--- src/rtl/mmio_bus_fabric_if.sv ---
// ---------------------------------------------------------------------------
// mmio_bus_fabric_if
//   Bundles the core-side request/response signals and the shared slave-side
//   bus of the MMIO fabric.
//
//   Core side : m_req, m_write, m_addr, m_wdata -> fabric
//               m_rdata, m_ready, m_err         <- fabric
//   Slave side: s_sel, s_write, s_addr, s_wdata -> slaves
//               s_rdata (packed, slave i at [i*DATA_W +: DATA_W]),
//               s_ready (one bit per slave)     <- slaves
//
//   modport slave  : the fabric's view. It answers the core and drives the
//                    slave bus.
//   modport master : the environment's view. This is the core plus the slave
//                    devices, and it sees the fabric from the outside.
// ---------------------------------------------------------------------------
interface mmio_bus_fabric_if #(
    parameter int NSLAVES = 4,
    parameter int ADDR_W  = 32,
    parameter int DATA_W  = 32
);
    logic                      m_req;
    logic                      m_write;
    logic [ADDR_W-1:0]         m_addr;
    logic [DATA_W-1:0]         m_wdata;
    logic [DATA_W-1:0]         m_rdata;
    logic                      m_ready;
    logic                      m_err;

    logic [NSLAVES-1:0]        s_sel;
    logic                      s_write;
    logic [ADDR_W-1:0]         s_addr;
    logic [DATA_W-1:0]         s_wdata;
    logic [NSLAVES*DATA_W-1:0] s_rdata;
    logic [NSLAVES-1:0]        s_ready;

    modport slave (
        input  m_req, m_write, m_addr, m_wdata, s_rdata, s_ready,
        output m_rdata, m_ready, m_err, s_sel, s_write, s_addr, s_wdata
    );

    modport master (
        output m_req, m_write, m_addr, m_wdata, s_rdata, s_ready,
        input  m_rdata, m_ready, m_err, s_sel, s_write, s_addr, s_wdata
    );
endinterface

--- src/rtl/mmio_bus_fabric.sv ---
// ---------------------------------------------------------------------------
// mmio_bus_fabric
//   Memory-mapped interconnect between the core data port and NSLAVES slave
//   regions. The address is decoded against a base/mask pair for each slave.
//   When several slaves match, the lowest index wins. The selected slave is
//   held until it raises s_ready. A watchdog forces an error response when
//   the slave does not answer within TIMEOUT cycles. An unmapped address also
//   produces an error response. Every errored access updates err_addr and
//   err_count, and err_count saturates.
//
// Ports
//   clock      system clock, all state on posedge
//   reset_n    asynchronous active-low reset
//   bus        mmio_bus_fabric_if.slave (core request/response + slave bus)
//   err_addr   address of the most recent errored access
//   err_count  saturating count of errored accesses
// ---------------------------------------------------------------------------
module mmio_bus_fabric #(
    parameter int                          NSLAVES    = 4,
    parameter int                          ADDR_W     = 32,
    parameter int                          DATA_W     = 32,
    parameter logic [NSLAVES*ADDR_W-1:0]   SLAVE_BASE = '0,
    parameter logic [NSLAVES*ADDR_W-1:0]   SLAVE_MASK = '0,
    parameter int                          TIMEOUT    = 255,
    parameter logic [DATA_W-1:0]           ERR_DATA   = DATA_W'(32'hDEAD_BEEF)
) (
    input  logic                clock,
    input  logic                reset_n,
    mmio_bus_fabric_if.slave    bus,
    output logic [ADDR_W-1:0]   err_addr,
    output logic [7:0]          err_count
);

    typedef enum logic [1:0] {
        IDLE   = 2'd0,
        ACCESS = 2'd1,
        RESP   = 2'd2
    } state_t;

    state_t              state_reg, state_next;
    logic [NSLAVES-1:0]  sel_reg, sel_next;
    logic                write_reg, write_next;
    logic [ADDR_W-1:0]   addr_reg, addr_next;
    logic [DATA_W-1:0]   wdata_reg, wdata_next;
    logic [DATA_W-1:0]   rdata_reg, rdata_next;
    logic                ready_reg, ready_next;
    logic                err_reg, err_next;
    logic [7:0]          cnt_reg, cnt_next;
    logic [ADDR_W-1:0]   err_addr_reg, err_addr_next;
    logic [7:0]          err_count_reg, err_count_next;

    // ---------------------------------------------------------------------
    // Address decode
    // ---------------------------------------------------------------------
    logic [NSLAVES-1:0]  hit;
    logic [NSLAVES-1:0]  win;

    for (genvar gi = 0; gi < NSLAVES; gi++) begin : g_decode
        assign hit[gi] = (bus.m_addr & SLAVE_MASK[gi*ADDR_W +: ADDR_W])
                         == SLAVE_BASE[gi*ADDR_W +: ADDR_W];
    end

    // hit & -hit isolates the lowest set bit, so the lowest index wins on overlap.
    assign win = hit & (~hit + NSLAVES'(1));

    // ---------------------------------------------------------------------
    // Selected-slave response. Only the slave we are driving is sampled,
    // so s_ready and s_rdata from other slaves are ignored.
    // ---------------------------------------------------------------------
    logic                sel_ready;
    logic [DATA_W-1:0]   sel_rdata;

    assign sel_ready = |(bus.s_ready & sel_reg);

    always_comb begin
        sel_rdata = '0;
        for (int i = 0; i < NSLAVES; i++) begin
            if (sel_reg[i]) begin
                sel_rdata = sel_rdata | bus.s_rdata[i*DATA_W +: DATA_W];
            end
        end
    end

    // Saturating increment of the error counter.
    logic [7:0] err_count_inc;
    assign err_count_inc = (err_count_reg == 8'hFF) ? err_count_reg : err_count_reg + 8'd1;

    // ---------------------------------------------------------------------
    // State register
    // ---------------------------------------------------------------------
    always_ff @(posedge clock or negedge reset_n) begin
        if (!reset_n) begin
            state_reg     <= IDLE;
            sel_reg       <= '0;
            write_reg     <= 1'b0;
            addr_reg      <= '0;
            wdata_reg     <= '0;
            rdata_reg     <= '0;
            ready_reg     <= 1'b0;
            err_reg       <= 1'b0;
            cnt_reg       <= '0;
            err_addr_reg  <= '0;
            err_count_reg <= '0;
        end else begin
            state_reg     <= state_next;
            sel_reg       <= sel_next;
            write_reg     <= write_next;
            addr_reg      <= addr_next;
            wdata_reg     <= wdata_next;
            rdata_reg     <= rdata_next;
            ready_reg     <= ready_next;
            err_reg       <= err_next;
            cnt_reg       <= cnt_next;
            err_addr_reg  <= err_addr_next;
            err_count_reg <= err_count_next;
        end
    end

    // ---------------------------------------------------------------------
    // Next-state / output logic
    // ---------------------------------------------------------------------
    always_comb begin
        state_next     = state_reg;
        sel_next       = sel_reg;
        write_next     = write_reg;
        addr_next      = addr_reg;
        wdata_next     = wdata_reg;
        rdata_next     = rdata_reg;
        ready_next     = 1'b0;
        err_next       = err_reg;
        cnt_next       = cnt_reg;
        err_addr_next  = err_addr_reg;
        err_count_next = err_count_reg;

        case (state_reg)
            IDLE: begin
                if (bus.m_req) begin
                    write_next = bus.m_write;
                    addr_next  = bus.m_addr;
                    wdata_next = bus.m_wdata;
                    if (|hit) begin
                        sel_next   = win;
                        cnt_next   = '0;
                        state_next = ACCESS;
                    end else begin
                        // Unmapped: answer with an error right away. No slave is touched.
                        sel_next       = '0;
                        rdata_next     = ERR_DATA;
                        err_next       = 1'b1;
                        ready_next     = 1'b1;
                        err_addr_next  = bus.m_addr;
                        err_count_next = err_count_inc;
                        state_next     = RESP;
                    end
                end
            end

            ACCESS: begin
                cnt_next = cnt_reg + 8'd1;
                if (sel_ready) begin
                    // Writes return zero so m_rdata never carries stale slave data.
                    rdata_next = write_reg ? '0 : sel_rdata;
                    err_next   = 1'b0;
                    sel_next   = '0;
                    ready_next = 1'b1;
                    state_next = RESP;
                end else if (cnt_reg == 8'(TIMEOUT - 1)) begin
                    sel_next       = '0;
                    rdata_next     = ERR_DATA;
                    err_next       = 1'b1;
                    ready_next     = 1'b1;
                    err_addr_next  = addr_reg;
                    err_count_next = err_count_inc;
                    state_next     = RESP;
                end
            end

            RESP: begin
                // m_ready goes low through the ready_next default. m_rdata keeps its value.
                err_next   = 1'b0;
                state_next = IDLE;
            end

            default: begin
                sel_next   = '0;
                state_next = IDLE;
            end
        endcase
    end

    // ---------------------------------------------------------------------
    // Outputs
    // ---------------------------------------------------------------------
    assign bus.m_rdata = rdata_reg;
    assign bus.m_ready = ready_reg;
    assign bus.m_err   = err_reg;
    assign bus.s_sel   = sel_reg;
    assign bus.s_write = write_reg;
    assign bus.s_addr  = addr_reg;
    assign bus.s_wdata = wdata_reg;
    assign err_addr    = err_addr_reg;
    assign err_count   = err_count_reg;

endmodule
--- src/flat_wrapper.sv ---
// flat-port wrapper written by rule: the top's interface ports become plain ports
module mmio_bus_fabric_flat 
#(
    parameter int                          NSLAVES    = 4,
    parameter int                          ADDR_W     = 32,
    parameter int                          DATA_W     = 32,
    parameter logic [NSLAVES*ADDR_W-1:0]   SLAVE_BASE = '0,
    parameter logic [NSLAVES*ADDR_W-1:0]   SLAVE_MASK = '0,
    parameter int                          TIMEOUT    = 255,
    parameter logic [DATA_W-1:0]           ERR_DATA   = DATA_W'(32'hDEAD_BEEF)
)
  (clock, reset_n, err_addr, err_count, bus_m_req, bus_m_write, bus_m_addr, bus_m_wdata, bus_s_rdata, bus_s_ready, bus_m_rdata, bus_m_ready, bus_m_err, bus_s_sel, bus_s_write, bus_s_addr, bus_s_wdata);
  mmio_bus_fabric_if #(.NSLAVES(NSLAVES), .ADDR_W(ADDR_W), .DATA_W(DATA_W)) bus_i ();
  input  logic clock;
  input  logic reset_n;
  output logic [ADDR_W-1:0] err_addr;
  output logic [7:0] err_count;
  input wire logic [$bits(bus_i.m_req)-1:0] bus_m_req;
  input wire logic [$bits(bus_i.m_write)-1:0] bus_m_write;
  input wire logic [$bits(bus_i.m_addr)-1:0] bus_m_addr;
  input wire logic [$bits(bus_i.m_wdata)-1:0] bus_m_wdata;
  input wire logic [$bits(bus_i.s_rdata)-1:0] bus_s_rdata;
  input wire logic [$bits(bus_i.s_ready)-1:0] bus_s_ready;
  output wire logic [$bits(bus_i.m_rdata)-1:0] bus_m_rdata;
  output wire logic [$bits(bus_i.m_ready)-1:0] bus_m_ready;
  output wire logic [$bits(bus_i.m_err)-1:0] bus_m_err;
  output wire logic [$bits(bus_i.s_sel)-1:0] bus_s_sel;
  output wire logic [$bits(bus_i.s_write)-1:0] bus_s_write;
  output wire logic [$bits(bus_i.s_addr)-1:0] bus_s_addr;
  output wire logic [$bits(bus_i.s_wdata)-1:0] bus_s_wdata;
  assign bus_i.m_req = bus_m_req;
  assign bus_i.m_write = bus_m_write;
  assign bus_i.m_addr = bus_m_addr;
  assign bus_i.m_wdata = bus_m_wdata;
  assign bus_i.s_rdata = bus_s_rdata;
  assign bus_i.s_ready = bus_s_ready;
  assign bus_m_rdata = bus_i.m_rdata;
  assign bus_m_ready = bus_i.m_ready;
  assign bus_m_err = bus_i.m_err;
  assign bus_s_sel = bus_i.s_sel;
  assign bus_s_write = bus_i.s_write;
  assign bus_s_addr = bus_i.s_addr;
  assign bus_s_wdata = bus_i.s_wdata;
  mmio_bus_fabric #(.NSLAVES(NSLAVES), .ADDR_W(ADDR_W), .DATA_W(DATA_W), .SLAVE_BASE(SLAVE_BASE), .SLAVE_MASK(SLAVE_MASK), .TIMEOUT(TIMEOUT), .ERR_DATA(ERR_DATA)) u_core (.clock(clock), .reset_n(reset_n), .bus(bus_i), .err_addr(err_addr), .err_count(err_count));
endmodule
--- config.mk ---
export PLATFORM = asap7
export DESIGN_NAME = mmio_bus_fabric_flat
export DESIGN_NICKNAME = d
export VERILOG_FILES = /design/src/rtl/mmio_bus_fabric_if.sv /design/src/rtl/mmio_bus_fabric.sv /design/src/flat_wrapper.sv
export SDC_FILE = /design/constraint.sdc
export NUM_CORES = 1
export LEC_CHECK = 0
export CAP_MARGIN = 20
export CORE_UTILIZATION = 53
export CORNER = TC
export CTS_CLUSTER_DIAMETER = 5
export DETAILED_ROUTE_END_ITERATION = 10
export DONT_BUFFER_PORTS = 1
export PLACE_DENSITY_LB_ADDON = 0.1
export SETUP_SLACK_MARGIN = 15.0
export SLEW_MARGIN = 30
export SYNTH_ARGS = -nofsm -noshare
export SYNTH_HDL_FRONTEND = slang
export SYNTH_SLANG_ARGS = --single-unit
--- constraint.sdc ---
# times in ps, capacitances in fF
create_clock -name clock -period 300 [get_ports clock]
set_input_delay 60 -clock clock [delete_from_list [all_inputs] [get_ports clock]]
set_output_delay 60 -clock clock [all_outputs]
set_load 2 [all_outputs]
Yosys cells after proc, flatten, opt, wreduce, memory -nomap -nowiden

Index checks and enable logic that the tools add are counted.

Bitwise logic cells: 7
Eq/ne operators: 6
Muxes and demuxes: 23
Reduce and logical (&&, ||, !) cells: 13
Add/subtract/negate cells: 2

Operators with widths:

| kind                                                             | count |
|---|---|
| 32-bit two-way mux                                               | 7 |
| 32-bit OR                                                        | 3 |
| 8-bit by 1-bit adder with 8-bit output (second input constant)   | 2 |
| 8-bit == test (second input constant)                            | 2 |
| 8-bit case mux with 2 select lines                               | 1 |
| 4-bit two-way mux                                                | 3 |
| 4-bit case mux with 3 select lines                               | 1 |
| 2-bit AND reduction                                              | 5 |
| 8-bit two-way mux                                                | 1 |
| 2-bit two-way mux                                                | 3 |
| 3-bit AND reduction                                              | 2 |
| 2-bit nonzero test                                               | 3 |
| 1-bit two-way mux                                                | 5 |
| 4-bit AND                                                        | 1 |
| 2-bit case mux with 2 select lines                               | 1 |
| 4-bit AND reduction                                              | 1 |
| 4-bit OR reduction                                               | 1 |
| 3-bit by 1-bit != test with 1-bit output (second input constant) | 1 |
| 1-bit inverter                                                   | 3 |
| 2-bit by 1-bit == test with 1-bit output (second input constant) | 1 |
| 2-bit == test (second input constant)                            | 1 |
| 2-bit logical NOT                                                | 1 |
| 2-bit != test (second input constant)                            | 1 |
| 1-bit case mux with 2 select lines                               | 1 |

Logic and storage cells: 62
Output and inout port bits: 143
Flip-flop bits (word level): 153
Input bits: 200

Depth between registers and ports, before layout

Gate-level depths: netlist of the first run.

Word-level depth: 9
Depth in mapped cells: 7
Gate-level depth less buffers: 4

Worst setup path after synthesis of the first run

No wires, ideal clock.

Path kind: register to register
Start point: register u_core.cnt_reg[5]
End point: register u_core.err_count_reg[3], in the netlist u_core.err_count[3]
Buffers on the path: 2
Period minus slack after synthesis: 285.5 ps
Required time: 272.2 ps
Arrival time: 257.7 ps
Slack: 14.5 ps
Stages on the path, launching flop included: 7
Library setup time: 27.8 ps
Cell sequence: DFFASRHQNx1 -> BUFx6f -> OR4x1 -> OR5x1 -> BUFx6f -> OR5x1 -> AOI22x1

Cells in the longest elaborated chain, start to end: 2

RTL lines:

| element                       | line                   | text |
|---|---|---|
| start, declared               | mmio_bus_fabric.sv:48  | `logic [7:0] cnt_reg, cnt_next;` |
| start signal, assigned        | mmio_bus_fabric.sv:113 | `cnt_reg <= cnt_next;` |
| 8-bit == test                 | mmio_bus_fabric.sv:167 | `end else if (cnt_reg == 8'(TIMEOUT - 1)) begin` |
| 4-bit AND reduction (no line) | -                      |  |
| end signal, assigned          | mmio_bus_fabric.sv:115 | `err_count_reg <= err_count_next;` |
| end, declared                 | mmio_bus_fabric.sv:50  | `logic [7:0] err_count_reg, err_count_next;` |

Every way passes these cells.
A chain may end at the register's enable or synchronous reset.

Worst setup path in the final report of the first run

Start point: register u_core.state_reg[1]
End point: register u_core.rdata_reg[15], in the netlist u_core.bus.m_rdata[15]

Cells in the longest elaborated chain, start to end: 2

RTL lines:

| element                                  | line                   | text |
|---|---|---|
| start, declared                          | mmio_bus_fabric.sv:40  | `state_t state_reg, state_next;` |
| start signal, assigned                   | mmio_bus_fabric.sv:105 | `state_reg <= state_next;` |
| 2-bit by 1-bit == test with 1-bit output | mmio_bus_fabric.sv:135 | `case (state_reg)` |
| 2-bit AND reduction (no line)            | -                      |  |
| end signal, assigned                     | mmio_bus_fabric.sv:110 | `rdata_reg <= rdata_next;` |
| end, declared                            | mmio_bus_fabric.sv:45  | `logic [DATA_W-1:0] rdata_reg, rdata_next;` |

Every way passes these cells.

==> impl_metrics.tcl, run 1 <==
set metrics [dict create \
    initial_core_util_pct 54.04 \
    dp_hpwl_um 1486 \
    p_leak_nw 89.37 \
    antennaDiodeCount 0 \
    cp_max_fo 25 \
    setup_viol 0 \
    overflow 0 \
    htreeDepth 4 \
    die_width_um 15.69 \
    tns_ps 0 \
    pin_count 343 \
    post-route-util_pct 70.66 \
    period_needed_ps 276.1 \
    hold_viol_final 0 \
    pwr-share-clk_pct 21.7 \
    slew_headroom_pct 55.33 \
    post-place-ws_ps 16.22 \
    clock_skew_ps 5.306 \
    synth_area_sq_um 99.28 \
    antenna_left 0 \
    drt-total-wl_um 2311 \
    crit_arrival_ps 333 \
    tightest_slew_ps 143.0 \
    num_rows 50 \
    synth.top_cells.by_area "DFFASRHQNx1 57%, AO21x1 7.4%, INVx1 6.7%, NOR2x1 6.4%, OA21x2 4.1%" \
    cp-end-kind "register" \
    cp_data_required_time_ps 357 \
    outcome "finished, final reports clean" \
    postSynthAreaPerCell_sq_um 0.1464 \
    drc 0 \
    dieArea_sq_um 246.1 \
    drt_iter0_drc 190 \
    clkLatencyLatePin_ps 83 \
    fin_cells 1133 \
    viasPerCell 6.530 \
    ctsLongestPathBuffers 2 \
    ys_ff_latch 150 \
    cts_root_buf "BUFx4" \
    startpoint_type "register" \
    ys_top_cells_by_count "151 x INVx1, 150 x DFFASRHQNx1, 84 x AO21x1, 73 x NOR2x1, 40 x OA21x2" \
    cts_made_buffers 17 \
    gp_congestion 0.5679 \
    cts_tree "built" \
    nets 1220 \
    cellPowerDensity_nw_per_um2 20460 \
    hp-class "in2reg" \
    combPwrFrac_pct 41.9 \
    synth_cell_type_count 29 \
    reg2regPathDepth 5 \
    numPortBuffers 0 \
    post-route-period-util_pct 92.05 \
    rsz0062_at_grt "false" \
    grt_max_degree 151 \
    finalMaxSlewViolations 0 \
    swShare_pct 38.04 \
    setup_ws_ps 23.85 \
    max_cap_violations 0 \
    worstSetupPathType "reg2reg" \
    syn-instance-count 678 \
    yosysTopAreaCellShare_pct 57.28 \
    p_switching_mw 1.010 \
    wl_per_cell_um 2.040 \
    yosysSeqAreaShare_pct 57.28 \
    drive_gt1_share_pct 29.82 \
    clkSinkCount 150 \
    grt_usage_pct 11.06 \
    dr.pass1.iters 4 \
    design_area_sq_um 129.8 \
    async_flop_share_pct 100.0 \
    grt_pass1_wl_um 3520 \
    p_int_mw 1.645 \
    num_vias 7399 \
    fmax_mhz 3621 \
    fp.coreArea_sq_um 183.7 \
    path_clk_slew_ps 15 \
    power_frac_seq_pct 36.4 \
    placed_cell_area_sq_um 107.5 \
    die_h_um 15.69 \
    synth_most_common_cell "INVx1" \
    hold_depth 2 \
    ys_dominant_reg_cell "DFFASRHQNx1" \
    peakVddDrop_mv 6.553 \
    synth_area_leader_cell "DFFASRHQNx1" \
    synth-warning-count 1 \
    dp_cells 902 \
    areaGrowthSynthToFinish_pct 30.75 \
    grt_pass1_vias 7080 \
]
logic make-up after synthesis:
logic type | Yosys count | synth area share, %
other cells | 2 | 0.08812
simple gates | 166 | 15.05
xor+xnor | 1 | 0.1762
flops | 150 | 57.28
compound gates | 165 | 17.40
buf+inv | 194 | 10.00
area by class of cell:
cell class | count | area (sq um)
tie cells | 153 | 6.692
clock buffers | 25 | 4.811
repair buffers | 215 | 18.31
clock inverters | 7 | 0.6561
multi-input cells | 332 | 32.95
inverters | 151 | 6.605
fillers | 887 | 53.90
flip-flops and latches | 150 | 56.86
well taps | 100 | 2.916
repair_timing:
item	4_1_cts	5_1_grt
hold buffers	187	2
pin swaps	0	3
endpoints found under the hold margin	247	26
endpoints found under the setup margin	3	99
gates cloned	0	2
setup buffers	0	5
power groups by stage:
stage | sequential, mW | combinational, mW | clock (mW)
finish | 0.966 | 1.11 | 0.575
global route | 0.978 | 1.17 | 0.601
CTS | 0.960 | 1.05 | 0.579
detailed placement | 0.969 | 0.846 | 0
global placement | 0.965 | 0.835 | 0
floorplan | 0.953 | 0.756 | 0
through the flow:
stage	hold WS, ps	total power, mW
2_1_floorplan	38.84	1.710
3_3_place_gp	41.40	1.800
3_5_place_dp	41.50	1.815
4_1_cts	3.985	2.593
5_1_grt	1.390	2.745
6_report	7.320	2.655
cell usage in the layout, fill, tap and decap left out, types with 3 or more instances in the layout:
cell | netlist | layout
BUFx10 | 0 | 22
NAND2x1 | 25 | 25
OR3x1 | 36 | 36
BUFx2 | 38 | 189
BUFx3 | 3 | 16
NOR2x1 | 73 | 67
TIEHIx1 | 1 | 150
AND4x1 | 10 | 10
OR2x2 | 3 | 3
AO21x1 | 84 | 84
DFFASRHQNx1 | 150 | 150
INVx1 | 151 | 151
BUFx8 | 0 | 3
INVx4 | 0 | 3
BUFx24 | 0 | 4
OR4x1 | 5 | 5
AOI22x1 | 26 | 26
OAI21x1 | 6 | 6
BUFx6f | 2 | 3
NOR2x2 | 0 | 6
AND2x2 | 5 | 5
TIELOx1 | 1 | 3
OA21x2 | 40 | 40
OR5x1 | 5 | 4
final timing paths:
check                                                   start                                 end  slack, ps
setup reg to reg              u_core.state_reg[1]$_DFFE_PN0P_  u_core.bus.m_rdata[15]$_DFFE_PN0P_         24
max in group asynchronous                             reset_n        u_core.bus.m_err$_DFFE_PN0P_        191
hold reg to reg            u_core.bus.m_rdata[12]$_DFFE_PN0P_  u_core.bus.m_rdata[12]$_DFFE_PN0P_         57
setup / recovery              u_core.state_reg[1]$_DFFE_PN0P_  u_core.bus.m_rdata[15]$_DFFE_PN0P_         24
hold / removal                                      bus_m_req       u_core.cnt_reg[3]$_DFFE_PN0P_          7
min in group asynchronous                             reset_n     u_core.err_addr[17]$_DFFE_PN0P_         14
worst max-delay path: stages (launching register included):
cell and delay [ps]:
DFFASRHQNx1 61, BUFx3 27, BUFx3 20, AND2x2 33, AND2x2 73, AOI22x1 32
layer usage:
metal  GRT usage, %  routed length (um)  part of all wire (%)  up-vias
M6                0                   1                 0.043        0
M4            5.564                 340                    15      140
M5            3.717                 126                   5.5        2
M2            23.36                 724                    31     3971
M1                -                   -                     -     2668
M7                0                   0                     0        -
M3            21.92                1119                    48      618
Power figures use the tool's default switching activity.
==> run 2: changes to the inputs <==
clock period = 240 ps   (was 300 ps; I/O delays follow)
==> impl_metrics.tcl, run 2 (same netlist as run 1, synthesis figures left out) <==
set metrics [dict create \
    hp-class "in2reg" \
    num_rows 50 \
    ff_latch_area_sq_um 56.86 \
    violations "negative setup slack" \
    p_switching_mw 1.499 \
    power_frac_seq_pct 32.0 \
    setup_viol 79 \
    drt_iter0_drc 175 \
    numPortBuffers 0 \
    overflow 0 \
    drt-total-wl_um 2953 \
    multi_input_area_sq_um 35.94 \
    crit_arrival_ps 351 \
    areaGrowthSynthToFinish_pct 56.71 \
    dp_cells 930 \
    antennaDiodeCount 0 \
    combPwrFrac_pct 50.8 \
    grt_max_degree 151 \
    pin_count 343 \
    nets 1447 \
    layout_common_cells "281 x BUFx2, 150 x DFFASRHQNx1, 150 x TIEHIx1" \
    pwr-share-clk_pct 17.2 \
    max_stage_delay_ps 73 \
    grt_pass1_wl_um 3852 \
    antenna_left 0 \
    num_vias 8869 \
    clock_skew_ps 5.765 \
    dp_hpwl_um 1572 \
    startpoint_type "register" \
    viasPerCell 6.521 \
    hold_ws_ps 3.739 \
    worstSetupPathType "reg2reg" \
    m4_length_um 459 \
    dieArea_sq_um 246.1 \
    cts_tree "built" \
    clkLatencyLatePin_ps 84 \
    slew_headroom_pct 67.64 \
    tightest_slew_ps 103.5 \
    finalMaxSlewViolations 0 \
    cts_root_buf "BUFx4" \
    reg2regPathDepth 5 \
    post-route-period-util_pct 114.9 \
    reg2reg_to "u_core.err_addr[20]$_DFFE_PN0P_" \
    r2r-start "u_core.cnt_reg[6]$_DFFE_PN0P_" \
    worst_path_max_delay_cell "OR5x2" \
    m3_length_um 1494 \
    cellPowerDensity_nw_per_um2 24600 \
    cp_max_fo 16 \
    grt_usage_pct 12.27 \
    setup_ws_ps -35.71 \
    swShare_pct 39.17 \
    wl_m2_um 844 \
    peakVddDrop_mv 9.279 \
    die_h_um 15.69 \
    fmax_mhz 3627 \
    hold_end "u_core.bus.s_addr[0]$_DFFE_PN0P_" \
    die_width_um 15.69 \
    outcome "finished with violations" \
    tns_ps -1787 \
    max_cap_violations 0 \
    p_int_mw 2.328 \
    period_needed_ps 275.7 \
    drive_gt1_share_pct 52.78 \
    clkSinkCount 150 \
    fp.coreArea_sq_um 183.7 \
    dr.pass1.iters 4 \
    gp_congestion 0.5831 \
    wl_per_cell_um 2.171 \
    hold_viol_final 0 \
    cts_made_buffers 17 \
    path_clk_slew_ps 15 \
    post-place-ws_ps -34.62 \
    final_common_cell "BUFx2" \
    fin_cells 1360 \
    cp_data_required_time_ps 316 \
    ctsLongestPathBuffers 2 \
    initial_core_util_pct 54.04 \
    post-route-util_pct 84.68 \
    hp-start "bus_m_addr[0]" \
    fillers 660 \
    drc 0 \
    cp-end-kind "register" \
    htreeDepth 4 \
    crit_chain "OR4x1 > OR5x2 > BUFx4f > OR3x1 > OA21x2" \
    p_leak_nw 125.2 \
    ff2ff_setup_slack_ps -36 \
    rsz0062_at_grt "true" \
    hold_depth 3 \
    grt_pass1_vias 7620 \
]
## run 2: area by class of cell
cell class	count	share of cell area, %
tap	100	1.874
multi-input combinational	332	23.10
clock buffer	22	2.568
tie	153	4.302
inverter	151	5.080
sequential	150	36.55
clock inverter	10	0.5530
timing repair buffer	442	25.97
## run 2: repair_timing
action | CTS | global route
hold buffers | 200 | 79
gates cloned | 16 | 4
endpoints found under the hold margin | 250 | 91
setup endpoints to repair | 161 | 241
setup buffers | 20 | 79
pin swaps | 24 | 47
## run 2: power by group through the flow
stage	clock network [mW]	registers, mW	logic [mW]
after floorplan	0	1.19	0.969
after global placement	0	1.20	1.11
after detailed placement	0	1.21	1.12
after CTS	0.658	1.24	1.47
after global routing	0.684	1.24	2.01
final	0.657	1.23	1.94
## run 2: worst max-delay path, delay by kind of cell (launching register included)
kind / cells / cell delay [ps]
buffers and inverters: 1 / 37
and+or+nand+nor: 3 / 146
DFF: 1 / 62
AOI/OAI and AO/OA: 1 / 19
## run 2: layer usage
metal	vias to the layer above	share of wire [%]	global-route usage, %
M7	-	0	0
M6	0	0	0
M5	0	5.2	3.633
M4	168	16	6.189
M3	862	51	25.16
M2	4718	29	25.30
M1	3121	-	-
## run 2: metrics by stage
step	power (mW)	instance area, sq um
6_report	3.828	155.6
5_1_grt	3.927	155.6
4_1_cts	3.370	138.6
3_5_place_dp	2.330	110.3
3_3_place_gp	2.311	110.3
2_1_floorplan	2.162	106.7
## run 2: worst max path at each step
stage / endpoint / slack [ps] / from
2_1_floorplan: u_core.err_count[3]$_DFFE_PN0P_ / -45 / u_core.cnt_reg[5]$_DFFE_PN0P_
3_3_place_gp: u_core.err_addr[6]$_DFFE_PN0P_ / -34 / u_core.cnt_reg[6]$_DFFE_PN0P_
3_5_place_dp: u_core.err_addr[6]$_DFFE_PN0P_ / -35 / u_core.cnt_reg[5]$_DFFE_PN0P_
4_1_cts: u_core.err_addr[6]$_DFFE_PN0P_ / -33 / u_core.cnt_reg[5]$_DFFE_PN0P_
5_1_grt: u_core.err_addr[20]$_DFFE_PN0P_ / -39 / u_core.cnt_reg[2]$_DFFE_PN0P_
6_report: u_core.err_addr[20]$_DFFE_PN0P_ / -36 / u_core.cnt_reg[6]$_DFFE_PN0P_
==> run 3: changes to the inputs <==
CTS_BUF_LIST = BUFx2_ASAP7_75t_R BUFx4_ASAP7_75t_R BUFx8_ASAP7_75t_R   (was unset)
==> impl_metrics.tcl, run 3 (same netlist as run 1, synthesis figures left out) <==
set metrics [dict create \
    outcome "finished with violations" \
    violations "negative setup slack" \
    dr.pass1.iters 4 \
    pin_count 343 \
    nets 1351 \
    initial_core_util_pct 54.04 \
    grt_pass1_wl_um 3809 \
    antenna_left 0 \
    cts_made_buffers 17 \
    cts_root_buf "BUFx4" \
    clkLatencyLatePin_ps 79 \
    num_rows 50 \
    path_clk_slew_ps 18 \
    tightest_slew_ps 80.49 \
    worst_path_max_delay_cell "OR5x2" \
    crit_arrival_ps 344 \
    hp-class "in2async" \
    fin_cells 1264 \
    hold_ws_ps 2.576 \
    period_needed_ps 272.7 \
    overflow 0 \
    dp_hpwl_um 1572 \
    slew_headroom_pct 74.85 \
    fp.coreArea_sq_um 183.7 \
    post-route-period-util_pct 113.6 \
    wl_per_cell_um 2.117 \
    placed_cell_area_sq_um 110.3 \
    cellPowerDensity_nw_per_um2 24320 \
    cp_max_fo 16 \
    antennaDiodeCount 0 \
    design_area_sq_um 146.6 \
    worstSetupPathType "reg2reg" \
    cp_data_required_time_ps 311 \
    p_int_mw 2.136 \
    die_width_um 15.69 \
    startpoint_type "register" \
    swShare_pct 40.10 \
    drt-total-wl_um 2676 \
    grt_max_degree 151 \
    cts_tree "built" \
    numPortBuffers 0 \
    final_common_cell "BUFx2" \
    setup_ws_ps -32.67 \
    p_switching_mw 1.430 \
    areaGrowthSynthToFinish_pct 47.67 \
    htreeDepth 4 \
    layout_common_cells "209 x BUFx2, 150 x DFFASRHQNx1, 150 x TIEHIx1" \
    grt_usage_pct 12.10 \
    crit_chain "OR4x1 > OR5x2 > BUFx4f > OR3x1 > OA21x2" \
    finalMaxSlewViolations 0 \
    p_leak_nw 114.1 \
    clock_skew_ps 5.628 \
    grt_pass1_vias 7589 \
    drive_gt1_share_pct 46.56 \
    dp_cells 930 \
    hold_viol_final 0 \
    wl_m2_um 785 \
    m4_length_um 419 \
    max_cap_violations 0 \
    m3_length_um 1339 \
    cp-end-kind "register" \
    die_h_um 15.69 \
    pwr-share-clk_pct 15.5 \
    num_vias 8319 \
    drc 0 \
    ctsLongestPathBuffers 2 \
    fmax_mhz 3667 \
    rsz0062_at_grt "true" \
    dieArea_sq_um 246.1 \
    finalPower_mw 3.566 \
    gp_congestion 0.5831 \
    max_stage_delay_ps 72 \
    peakVddDrop_mv 7.650 \
    viasPerCell 6.581 \
    combPwrFrac_pct 50.4 \
    clkSinkCount 150 \
    drt_iter0_drc 191 \
    power_frac_seq_pct 34.1 \
    setup_viol 79 \
]
-- run 3: cell count changes in the layout (fill, tap and decap cells not counted), sizes merged --
cell / before / now
INV: 161 / 163
BUF: 464 / 366
-- run 3: path summary, 6_finish.rpt --
check                      cells after the start                               from  slack [ps]                            endpoint
max                                            5      u_core.cnt_reg[6]$_DFFE_PN0P_         -33     u_core.err_addr[29]$_DFFE_PN0P_
min                                            3                            reset_n           3   u_core.bus.s_addr[13]$_DFFE_PN0P_
max in group asynchronous                      4                            reset_n         132  u_core.bus.m_rdata[20]$_DFFE_PN0P_
min reg2reg                                    1  u_core.bus.m_rdata[1]$_DFFE_PN0P_          56   u_core.bus.m_rdata[1]$_DFFE_PN0P_
min in group clock                             4                    bus_s_rdata[26]           5  u_core.bus.m_rdata[26]$_DFFE_PN0P_
max reg2reg                                    5      u_core.cnt_reg[6]$_DFFE_PN0P_         -33     u_core.err_addr[29]$_DFFE_PN0P_
-- run 3: metal layers --
layer	vias up	global-route usage, %
M7	-	0
M6	0	0
M1	2930	-
M2	4443	24.51
M3	790	24.44
M5	2	3.967
M4	154	6.686
-- run 3: repair_timing --
action | CTS | global route
setup buffers | 15 | 59
hold buffers | 191 | 16
setup endpoints to repair | 151 | 212
pin swaps | 24 | 44
hold endpoints to repair | 250 | 60
gates cloned | 16 | 4
-- run 3: layout make-up --
| type | instances | area [sq um] |
|---|---|---|
| Sequential cell | 150 | 56.86 |
| Fill cell | 734 | 37.11 |
| Multi-Input combinational cell | 332 | 36.11 |
| Timing Repair Buffer | 346 | 32.46 |
| Inverter | 151 | 7.465 |
| Tie cell | 153 | 6.692 |
| Clock buffer | 20 | 3.120 |
| Tap cell | 100 | 2.916 |
| Clock inverter | 12 | 0.9769 |
-- run 3: metrics by stage --
step                      setup TNS, ps  setup slack [ps]  utilization [%]
after global routing              -2160            -38.04            79.80
after CTS                         -1743            -32.74            74.58
after detailed placement          -1467            -34.62            60.05
after floorplan                   -1186            -44.52                -
final                             -1753            -32.67            79.80
after global placement            -1385            -33.68            60.05
-- run 3: critical path, delay by kind of cell, from the launching register on --
family,cells,cell delay (ps)
AOI/OAI and AO/OA,1,18
and+or+nand+nor,3,144
buffers and inverters,1,36
DFF,1,62
-- run 3: power by group through the flow --
stage	combinational [mW]	clock [mW]	sequential, mW
4_1_cts	1.46	0.554	1.24
3_5_place_dp	1.12	0	1.21
3_3_place_gp	1.11	0	1.20
5_1_grt	1.86	0.582	1.23
6_report	1.80	0.553	1.22
2_1_floorplan	0.969	0	1.19
